[src/rtl/sayuru_arb_pkg.sv]
// ----------------------------------------------------------------------------
// sayuru_arb_pkg
// Shared types and constants for the two-port memory arbiter.
//   ARB_PORTS   : number of requester ports (2)
//   ARB_ADDR_W  : address width the command struct is built with
//   ARB_DATA_W  : data width the command struct is built with
//   arb_state_e : arbiter FSM states
//   arb_cmd_t   : captured requester command (addr, we, be, wdata)
// The arbiter's ADDR_WIDTH/DATA_WIDTH parameters default to ARB_ADDR_W and
// ARB_DATA_W; the command struct is sized from these package constants, so
// a different bus width is obtained by editing them here.
// ----------------------------------------------------------------------------
package sayuru_arb_pkg;

    localparam int ARB_PORTS  = 2;
    localparam int ARB_ADDR_W = 16;
    localparam int ARB_DATA_W = 32;
    localparam int ARB_BE_W   = ARB_DATA_W / 8;

    typedef enum logic [1:0] {
        ARB_IDLE        = 2'd0,
        ARB_WAIT_GNT    = 2'd1,
        ARB_WAIT_RVALID = 2'd2
    } arb_state_e;

    typedef struct packed {
        logic [ARB_ADDR_W-1:0] addr;
        logic                  we;
        logic [ARB_BE_W-1:0]   be;
        logic [ARB_DATA_W-1:0] wdata;
    } arb_cmd_t;

endpackage

[src/rtl/sayuru_rr_pick.sv]
// ----------------------------------------------------------------------------
// sayuru_rr_pick
// Combinational two-port round-robin winner selection.
//   i_req        : request vector, bit N = requester N
//   i_last_grant : index of the port that completed the previous transaction
//   o_winner     : selected port index
//   o_valid      : at least one request is present
// A lone requester always wins; under contention the port that was not
// served last wins.
// ----------------------------------------------------------------------------
module sayuru_rr_pick
    import sayuru_arb_pkg::*;
(
    input  logic [ARB_PORTS-1:0] i_req,
    input  logic                 i_last_grant,
    output logic                 o_winner,
    output logic                 o_valid
);

    always_comb begin
        o_winner = 1'b0;
        o_valid  = |i_req;
        if (i_req[0] && i_req[1]) begin
            o_winner = ~i_last_grant;
        end else if (i_req[1]) begin
            o_winner = 1'b1;
        end
    end

endmodule

[src/rtl/sayuru_mem_arbiter.sv]
// ----------------------------------------------------------------------------
// sayuru_mem_arbiter
// Two-requester arbiter in front of a single memory (cache) data port, one
// transaction outstanding at a time.
//   clk_i, rst_ni                : clock, asynchronous active-low reset
//   pN_data_req/addr/we/be/wdata : requester N command (req held until gnt)
//   pN_data_gnt_o/rvalid_o/rdata : grant / response forwarded to requester N
//   out_data_req/addr/we/be/wdata: registered command toward memory
//   out_data_gnt/rvalid/rdata    : memory handshake and read data
// Optional feature, macro SAYURU_ARB_PERF_EN: adds grant_count_p0,
// grant_count_p1 (forwarded grants) and contention_count (IDLE cycles with
// both requests high).
// ----------------------------------------------------------------------------
module sayuru_mem_arbiter
    import sayuru_arb_pkg::*;
#(
    parameter int ADDR_WIDTH = ARB_ADDR_W,
    parameter int DATA_WIDTH = ARB_DATA_W
) (
    input  logic                    clk_i,
    input  logic                    rst_ni,

    input  logic                    p0_data_req_i,
    input  logic [ADDR_WIDTH-1:0]   p0_data_addr_i,
    input  logic                    p0_data_we_i,
    input  logic [DATA_WIDTH/8-1:0] p0_data_be_i,
    input  logic [DATA_WIDTH-1:0]   p0_data_wdata_i,
    output logic                    p0_data_gnt_o,
    output logic                    p0_data_rvalid_o,
    output logic [DATA_WIDTH-1:0]   p0_data_rdata_o,

    input  logic                    p1_data_req_i,
    input  logic [ADDR_WIDTH-1:0]   p1_data_addr_i,
    input  logic                    p1_data_we_i,
    input  logic [DATA_WIDTH/8-1:0] p1_data_be_i,
    input  logic [DATA_WIDTH-1:0]   p1_data_wdata_i,
    output logic                    p1_data_gnt_o,
    output logic                    p1_data_rvalid_o,
    output logic [DATA_WIDTH-1:0]   p1_data_rdata_o,

    output logic                    out_data_req_o,
    output logic [ADDR_WIDTH-1:0]   out_data_addr_o,
    output logic                    out_data_we_o,
    output logic [DATA_WIDTH/8-1:0] out_data_be_o,
    output logic [DATA_WIDTH-1:0]   out_data_wdata_o,
    input  logic                    out_data_gnt_i,
    input  logic                    out_data_rvalid_i,
    input  logic [DATA_WIDTH-1:0]   out_data_rdata_i
`ifdef SAYURU_ARB_PERF_EN
    ,
    output logic [31:0]             grant_count_p0,
    output logic [31:0]             grant_count_p1,
    output logic [31:0]             contention_count
`endif
);

    arb_state_e r_state;
    arb_state_e w_state_nxt;
    logic       r_winner;
    logic       r_last_grant;
    arb_cmd_t   r_cmd;

    logic       w_pick_winner;
    logic       w_pick_valid;
    logic       w_fwd_gnt;
    logic       w_fwd_rvalid;
    arb_cmd_t   w_cmd_p0;
    arb_cmd_t   w_cmd_p1;

    assign w_cmd_p0 = {p0_data_addr_i, p0_data_we_i, p0_data_be_i, p0_data_wdata_i};
    assign w_cmd_p1 = {p1_data_addr_i, p1_data_we_i, p1_data_be_i, p1_data_wdata_i};

    sayuru_rr_pick u_pick (
        .i_req        ({p1_data_req_i, p0_data_req_i}),
        .i_last_grant (r_last_grant),
        .o_winner     (w_pick_winner),
        .o_valid      (w_pick_valid)
    );

    always_ff @(posedge clk_i or negedge rst_ni) begin
        if (!rst_ni) begin
            r_state <= ARB_IDLE;
        end else begin
            r_state <= w_state_nxt;
        end
    end

    // Memory handshakes only reach a requester while the FSM expects them;
    // anything seen in IDLE (e.g. a response to a transaction abandoned by
    // reset) is dropped. An rvalid arriving with the gnt completes at once.
    always_comb begin
        w_state_nxt  = r_state;
        w_fwd_gnt    = 1'b0;
        w_fwd_rvalid = 1'b0;
        case (r_state)
            ARB_IDLE: begin
                if (w_pick_valid) begin
                    w_state_nxt = ARB_WAIT_GNT;
                end
            end
            ARB_WAIT_GNT: begin
                w_fwd_gnt = out_data_gnt_i;
                if (out_data_gnt_i) begin
                    w_fwd_rvalid = out_data_rvalid_i;
                    w_state_nxt  = out_data_rvalid_i ? ARB_IDLE : ARB_WAIT_RVALID;
                end
            end
            ARB_WAIT_RVALID: begin
                w_fwd_rvalid = out_data_rvalid_i;
                if (out_data_rvalid_i) begin
                    w_state_nxt = ARB_IDLE;
                end
            end
            default: begin
                w_state_nxt = ARB_IDLE;
            end
        endcase
    end

    // The command is captured once in IDLE, so a requester dropping req
    // before its grant does not disturb the memory-side transaction.
    always_ff @(posedge clk_i or negedge rst_ni) begin
        if (!rst_ni) begin
            r_winner     <= 1'b0;
            r_last_grant <= 1'b1;
            r_cmd        <= '0;
        end else begin
            if (r_state == ARB_IDLE && w_pick_valid) begin
                r_winner <= w_pick_winner;
                r_cmd    <= w_pick_winner ? w_cmd_p1 : w_cmd_p0;
            end
            if (w_fwd_gnt) begin
                r_cmd <= '0;
            end
            if (w_fwd_rvalid) begin
                r_last_grant <= r_winner;
            end
        end
    end

    assign out_data_req_o   = (r_state == ARB_WAIT_GNT);
    assign out_data_addr_o  = r_cmd.addr;
    assign out_data_we_o    = r_cmd.we;
    assign out_data_be_o    = r_cmd.be;
    assign out_data_wdata_o = r_cmd.wdata;

    assign p0_data_gnt_o    = w_fwd_gnt && !r_winner;
    assign p1_data_gnt_o    = w_fwd_gnt &&  r_winner;
    assign p0_data_rvalid_o = w_fwd_rvalid && !r_winner;
    assign p1_data_rvalid_o = w_fwd_rvalid &&  r_winner;
    assign p0_data_rdata_o  = p0_data_rvalid_o ? out_data_rdata_i : '0;
    assign p1_data_rdata_o  = p1_data_rvalid_o ? out_data_rdata_i : '0;

`ifdef SAYURU_ARB_PERF_EN
    logic [31:0] r_grant_cnt_p0;
    logic [31:0] r_grant_cnt_p1;
    logic [31:0] r_contention_cnt;

    always_ff @(posedge clk_i or negedge rst_ni) begin
        if (!rst_ni) begin
            r_grant_cnt_p0   <= '0;
            r_grant_cnt_p1   <= '0;
            r_contention_cnt <= '0;
        end else begin
            if (p0_data_gnt_o) begin
                r_grant_cnt_p0 <= r_grant_cnt_p0 + 32'd1;
            end
            if (p1_data_gnt_o) begin
                r_grant_cnt_p1 <= r_grant_cnt_p1 + 32'd1;
            end
            if (r_state == ARB_IDLE && p0_data_req_i && p1_data_req_i) begin
                r_contention_cnt <= r_contention_cnt + 32'd1;
            end
        end
    end

    assign grant_count_p0   = r_grant_cnt_p0;
    assign grant_count_p1   = r_grant_cnt_p1;
    assign contention_count = r_contention_cnt;
`endif

endmodule

[config.mk]
export PLATFORM = ihp-sg13g2
export DESIGN_NAME = sayuru_mem_arbiter
export DESIGN_NICKNAME = d
export VERILOG_FILES = /design/src/rtl/sayuru_arb_pkg.sv /design/src/rtl/sayuru_rr_pick.sv /design/src/rtl/sayuru_mem_arbiter.sv
export SDC_FILE = /design/constraint.sdc
export NUM_CORES = 1
export LEC_CHECK = 0
export BUFFER_PORTS_ARGS = -buffer_cell sg13g2_buf_2
export CAP_MARGIN = 20
export CELL_PAD_IN_SITES_DETAIL_PLACEMENT = 1
export CELL_PAD_IN_SITES_GLOBAL_PLACEMENT = 1
export CORE_AREA = 18 18 170 143
export CTS_CLUSTER_SIZE = 5
export DETAILED_ROUTE_END_ITERATION = 6
export DIE_AREA = 0 0 188 161
export GPL_ROUTABILITY_DRIVEN = 0
export GPL_TIMING_DRIVEN = 0
export PLACE_DENSITY_LB_ADDON = 0.2
export SKIP_CTS_REPAIR_TIMING = 1
export SLEW_MARGIN = 5
export SYNTH_ARGS = -nofsm -noshare
export SYNTH_HDL_FRONTEND = slang
export SYNTH_HIERARCHICAL = 1
export SYNTH_SLANG_ARGS = --single-unit
[constraint.sdc]
create_clock -name clk_i -period 1.8 [get_ports clk_i]
set_input_delay 0.09 -clock clk_i [delete_from_list [all_inputs] [get_ports clk_i]]
set_output_delay 0.09 -clock clk_i [all_outputs]
set_load 0.005 [all_outputs]
Word level (Yosys, flattened, before mapping)
Index checks and enable logic that the tools add are counted.
W data, S select, Z words.
{"block": "word_totals", "reg_bits": 57, "input_bits": 144, "out_inout_bits": 122, "word_cells": 39}
{"block": "classes", "n_eq_ne": 5, "muxes": 15, "bitwise_logic": 1, "reduce_logical": 11}
{"op": "$mux W53", "n": 3}
{"op": "$mux W32", "n": 2}
{"op": "$mux W2", "n": 4}
{"op": "$logic_and A1 B1 Y1", "n": 6}
{"op": "$pmux W2 S3", "n": 1}
{"op": "$mux W1", "n": 4}
{"op": "$ne A2 B2 Y1 const B", "n": 2}
{"op": "$reduce_and A3 Y1", "n": 1}
{"op": "$eq A2 B1 Y1 const B", "n": 1}
{"op": "$eq A2 B2 Y1 const B", "n": 1}
{"op": "$logic_not A2 Y1", "n": 1}
{"op": "$ne A2 B1 Y1 const B", "n": 1}
{"op": "$pmux W1 S2", "n": 1}
{"op": "$reduce_bool A2 Y1", "n": 1}
{"op": "$reduce_or A2 Y1", "n": 1}
{"op": "$logic_not A1 Y1", "n": 1}
{"op": "$not A1 Y1", "n": 1}

Longest topological paths before layout
{"block": "depth", "ltp_word": 5, "ltp_mapped": 7, "ltp_nobuf": 5}

Modules after synthesis
The synthesis kept the hierarchy.
{"module": "sayuru_mem_arbiter", "n_inst": 1, "cells_each": 388, "area_per_inst_um2": 6176.2, "seq_area_each_um2": 2792.4}
{"module": "sayuru_rr_pick", "n_inst": 1, "cells_each": 3, "area_per_inst_um2": 23.6, "seq_area_each_um2": 0.0}

Least setup slack after synthesis
OpenSTA, ideal clock, no wires.
{"block": "synth_timing", "kind": "register -> register", "start": "register r_last_grant", "end": "register r_cmd, in the netlist out_data_addr_o[0]", "setup_ns": 0.121, "t_arrival_ns": 0.795, "required_ns": 1.679, "setup_slack_ns": 0.884, "path_stages_with_launch": 8, "n_path_buf": 2, "period_less_slack_ns": 0.916, "cell_sequence": "dfrbpq_1 -> inv_1 -> a21oi_1 -> buf_4 -> buf_2 -> mux2_1 -> nand3_1 -> o21ai_1"}
{"block": "synth_between", "elab_chain_len": 5}
{"item": "start, declared", "line": "sayuru_mem_arbiter.sv:60", "rtl": "logic r_last_grant;"}
{"item": "start signal, assigned", "line": "sayuru_mem_arbiter.sv:136", "rtl": "r_last_grant <= r_winner;"}
{"item": "$not A1 Y1", "line": "sayuru_rr_pick.sv:24", "rtl": "o_winner = ~i_last_grant;"}
{"item": "$mux W1", "line": "sayuru_rr_pick.sv:23", "rtl": "if (i_req[0] && i_req[1]) begin"}
{"item": "named net w_pick_winner", "line": "sayuru_mem_arbiter.sv:63", "rtl": "logic w_pick_winner;"}
{"item": "$mux W53", "line": "sayuru_mem_arbiter.sv:130", "rtl": "r_cmd <= w_pick_winner ? w_cmd_p1 : w_cmd_p0;"}
{"item": "$mux W53", "line": "sayuru_mem_arbiter.sv:128", "rtl": "if (r_state == ARB_IDLE && w_pick_valid) begin"}
{"item": "$mux W53", "line": "sayuru_mem_arbiter.sv:132", "rtl": "if (w_fwd_gnt) begin"}
{"item": "end signal, assigned", "line": "sayuru_mem_arbiter.sv:130"}
{"item": "end, declared", "line": "sayuru_mem_arbiter.sv:61", "rtl": "arb_cmd_t r_cmd;"}
The timed path passes the listed nets, and every way through them passes these cells. The select of a mux whose other input is x is not followed.
A chain may end at the register's enable or synchronous reset.

Final worst setup path
{"block": "layout_timing", "start": "register r_state[0]", "end": "output port p1_data_rdata_o[19]"}
{"block": "layout_between", "elab_chain_len": 4, "elab_cells_between_ends": 5, "cone_classes": "eq/ne: 2; mux: 2; reduce/logical: 1"}
{"item": "start, declared", "line": "sayuru_mem_arbiter.sv:57", "rtl": "arb_state_e r_state;"}
{"item": "start signal, assigned", "line": "sayuru_mem_arbiter.sv:84", "rtl": "r_state <= w_state_nxt;"}
{"item": "$eq A2 B2 Y1 or $eq A2 B1 Y1 (tied branches)", "line": "sayuru_mem_arbiter.sv:95", "rtl": "case (r_state)"}
{"item": "$pmux W1 S2 *", "line": "sayuru_mem_arbiter.sv:95"}
{"item": "$logic_and A1 B1 Y1 *", "line": "sayuru_mem_arbiter.sv:150", "rtl": "assign p1_data_rvalid_o = w_fwd_rvalid && r_winner;"}
{"item": "$mux W32 *", "line": "sayuru_mem_arbiter.sv:152", "rtl": "assign p1_data_rdata_o = p1_data_rvalid_o ? out_data_rdata_i : '0;"}
{"item": "end, declared", "line": "sayuru_mem_arbiter.sv:39", "rtl": "output logic [DATA_WIDTH-1:0] p1_data_rdata_o,"}
Every way passes the cells marked *; elsewhere a longest branch is shown, timed or not.

==> results.cfg <==
[run_status]
status = finished with violations
failed_checks = max-fanout violations

[pwr]
power_leakage_nw = 544.9
finalPower_mw = 6.526
peakVddDrop_mv = 8.373
powerDensity_mw_per_mm2 = 673.9

[clocking]
cts_tree = built
numCtsBuffers = 17
path_clk_slew_ns = 0.03
clock_sinks = 57
clk_latency_ns = 0.29
cts_buffer_depth = 2
root_buffer = buf_8
cts_htree_levels = 4

[detailed_routing]
drt_wl_total_um = 21740
metal4_length_um = 149
avgRoutedWirePerCell_um = 30.24
drt_iter0_drc = 151
vias = 3757
drtPass1Iterations = 4
wl_metal2_um = 11710
ant_nets = 0
dr_wl_metal3_um = 9885
viasPerCell = 5.225
drc = 0

[sta]
rsz0062_at_grt = no
min_period_ns = 1.555
drv_fanout = 1
worstMarginPinSlew_ns = 0.2433
worst_slack_ns = 0.2454
finalSetupTns_ns = 0
skew_ns = 0.005364
slew_headroom = 0.9030
fin_crit_sh = 0.8637
hold_viol_final = 0
setup_viol = 0
slew_viol_final = 0
max_freq_mhz = 643.3

[synth]
synth_top_area_frac = 0.4504
ys.flop_type = dfrbpq_1
synthesis.nets = 535
ys_warn_count = 4
syn_area_per_cell_um2 = 15.86
syn-cell-area_mm2 = 0.006200
ys_seq_area_frac = 0.4504
ys_top_cells_by_count = and2_1, dfrbpq_1, inv_1
synth_cell_types = 19
synth_seq_cells = 57
yosysMostFrequentCell = and2_1
yosysTopAreaCell = dfrbpq_1
yosys-top-cells-area = dfrbpq_1, mux2_1, and2_1, o21ai_1, nand3_1
synth_cells = 391

[cells_and_area]
drive_gt1_frac = 0.4242
syn2layout_area_growth_pct = 56.19
fin_nets = 858
diodes = 0
final_cells = 719
nFillCells = 1316

[place]
dpl.hpwl_um = 18480
io_buffers = 265
placed_cells = 694
pre_cts_slack_ns = 0.2882

[worst_setup_path]
start_kind = flip-flop
cp_max_fo = 8
cp.arrival_ns = 1.46
path_class = reg -> out
cp-end-kind = output port
critical_path_required_ns = 1.71

[die]
initial_core_util = 0.3379
die_area_mm2 = 0.03027
taps = 0
die_x_um = 188
core_mm2 = 0.01835
die_h_um = 161
fp-row-count = 32
io-pin-count = 266

[global_route]
grt_pass1_wl_um = 32230
grt_usage = 0.09577
first_global_vias = 4281
overflow = 0
grt_max_degree = 17
antenna_found_initial = 0

[hold_path]
hold_path_class = in -> reg

[run]
drv_cap = 0
-- final timing paths --
kind	start	end	slack [ns]	depth (start not counted)
min in group asynchronous	rst_ni	out_data_wdata_o[5]	0.19	2
hold reg to reg	out_data_addr_o[7]	out_data_addr_o[7]	0.29	2
hold / removal	out_data_gnt_i	r_state[0]	0.03	3
max in group asynchronous	rst_ni	out_data_wdata_o[9]	1.03	4
setup reg to reg	r_last_grant	out_data_addr_o[6]	0.30	9
setup / recovery	r_state[0]	p1_data_rdata_o[19]	0.25	7
-- area by class of cell --
type / instances / area (µm²) / share of cell area
Buffer: 31 / 366.5 / 0.03785
Clock buffer: 17 / 749.3 / 0.07738
Clock inverter: 7 / 38.10 / 0.003935
Inverter: 56 / 304.8 / 0.03148
Multi-Input combinational cell: 247 / 2736 / 0.2826
Sequential cell: 57 / 2792 / 0.2884
Timing Repair Buffer: 304 / 2696 / 0.2784
-- per-stage QoR --
stage | utilization | area [µm²] | hold slack [ns]
after global routing | 0.5278 | 9683 | 0.02114
final | 0.5278 | 9683 | 0.02734
after detailed placement | 0.4840 | 8880 | 0.2455
after CTS | 0.5269 | 9667 | -0.05590
after floorplan | - | 6200 | 0.1427
after global placement | 0.4689 | 8604 | 0.2307
-- registers in the layout (all words and copies together), names as in the netlist --
| signal | count |
|---|---|
| out_data_we_o | 1 |
| out_data_be_o | 4 |
| r_winner | 1 |
| out_data_wdata_o | 32 |
| r_last_grant | 1 |
| r_state | 2 |
| out_data_addr_o | 16 |
-- worst max-delay path: stages (launching register included) --
cell and delay, ns:
dfrbpq_1 0.25, nand3b_1 0.12, buf_4 0.10, a21oi_2 0.19, buf_8 0.13, buf_1 0.16
and2_1 0.14, buf_2 0.08
-- cells by family after synthesis --
logic type,after synthesis,synth area share
flops,57,0.4504
mux,54,0.1580
simple gates,132,0.1917
compound gates,61,0.09160
buf+inv,87,0.1083
-- placed cells by master, fill, tap and decap left out --
cell and count:
nand2b_1 5, buf_16 16, nor2_1 3, buf_1 48
o21ai_1 54, or2_1 1, a21o_1 1, dfrbpq_1 57
a21oi_2 2, buf_4 3, nand3_1 53, nor2b_1 1
a21oi_1 4, nand2_1 4, and2_1 64, dlygate4sd3_1 1
buf_8 7, buf_2 277, nand3b_1 1, inv_1 63
mux2_1 54
-- power breakdown --
part	switching (mW)	total, mW	internal [mW]
registers	0.185	2.67	2.49
logic	1.03	2.01	0.987
clock network	0.498	1.84	1.34
total	1.71	6.53	4.81
-- layer usage --
layer   part of all wire  global-route usage
Metal5                 0                   0
Metal4            0.0069            0.001041
Metal3              0.45              0.1557
Metal2              0.54              0.2362
No activity file was read; power rests on OpenSTA's default activity.
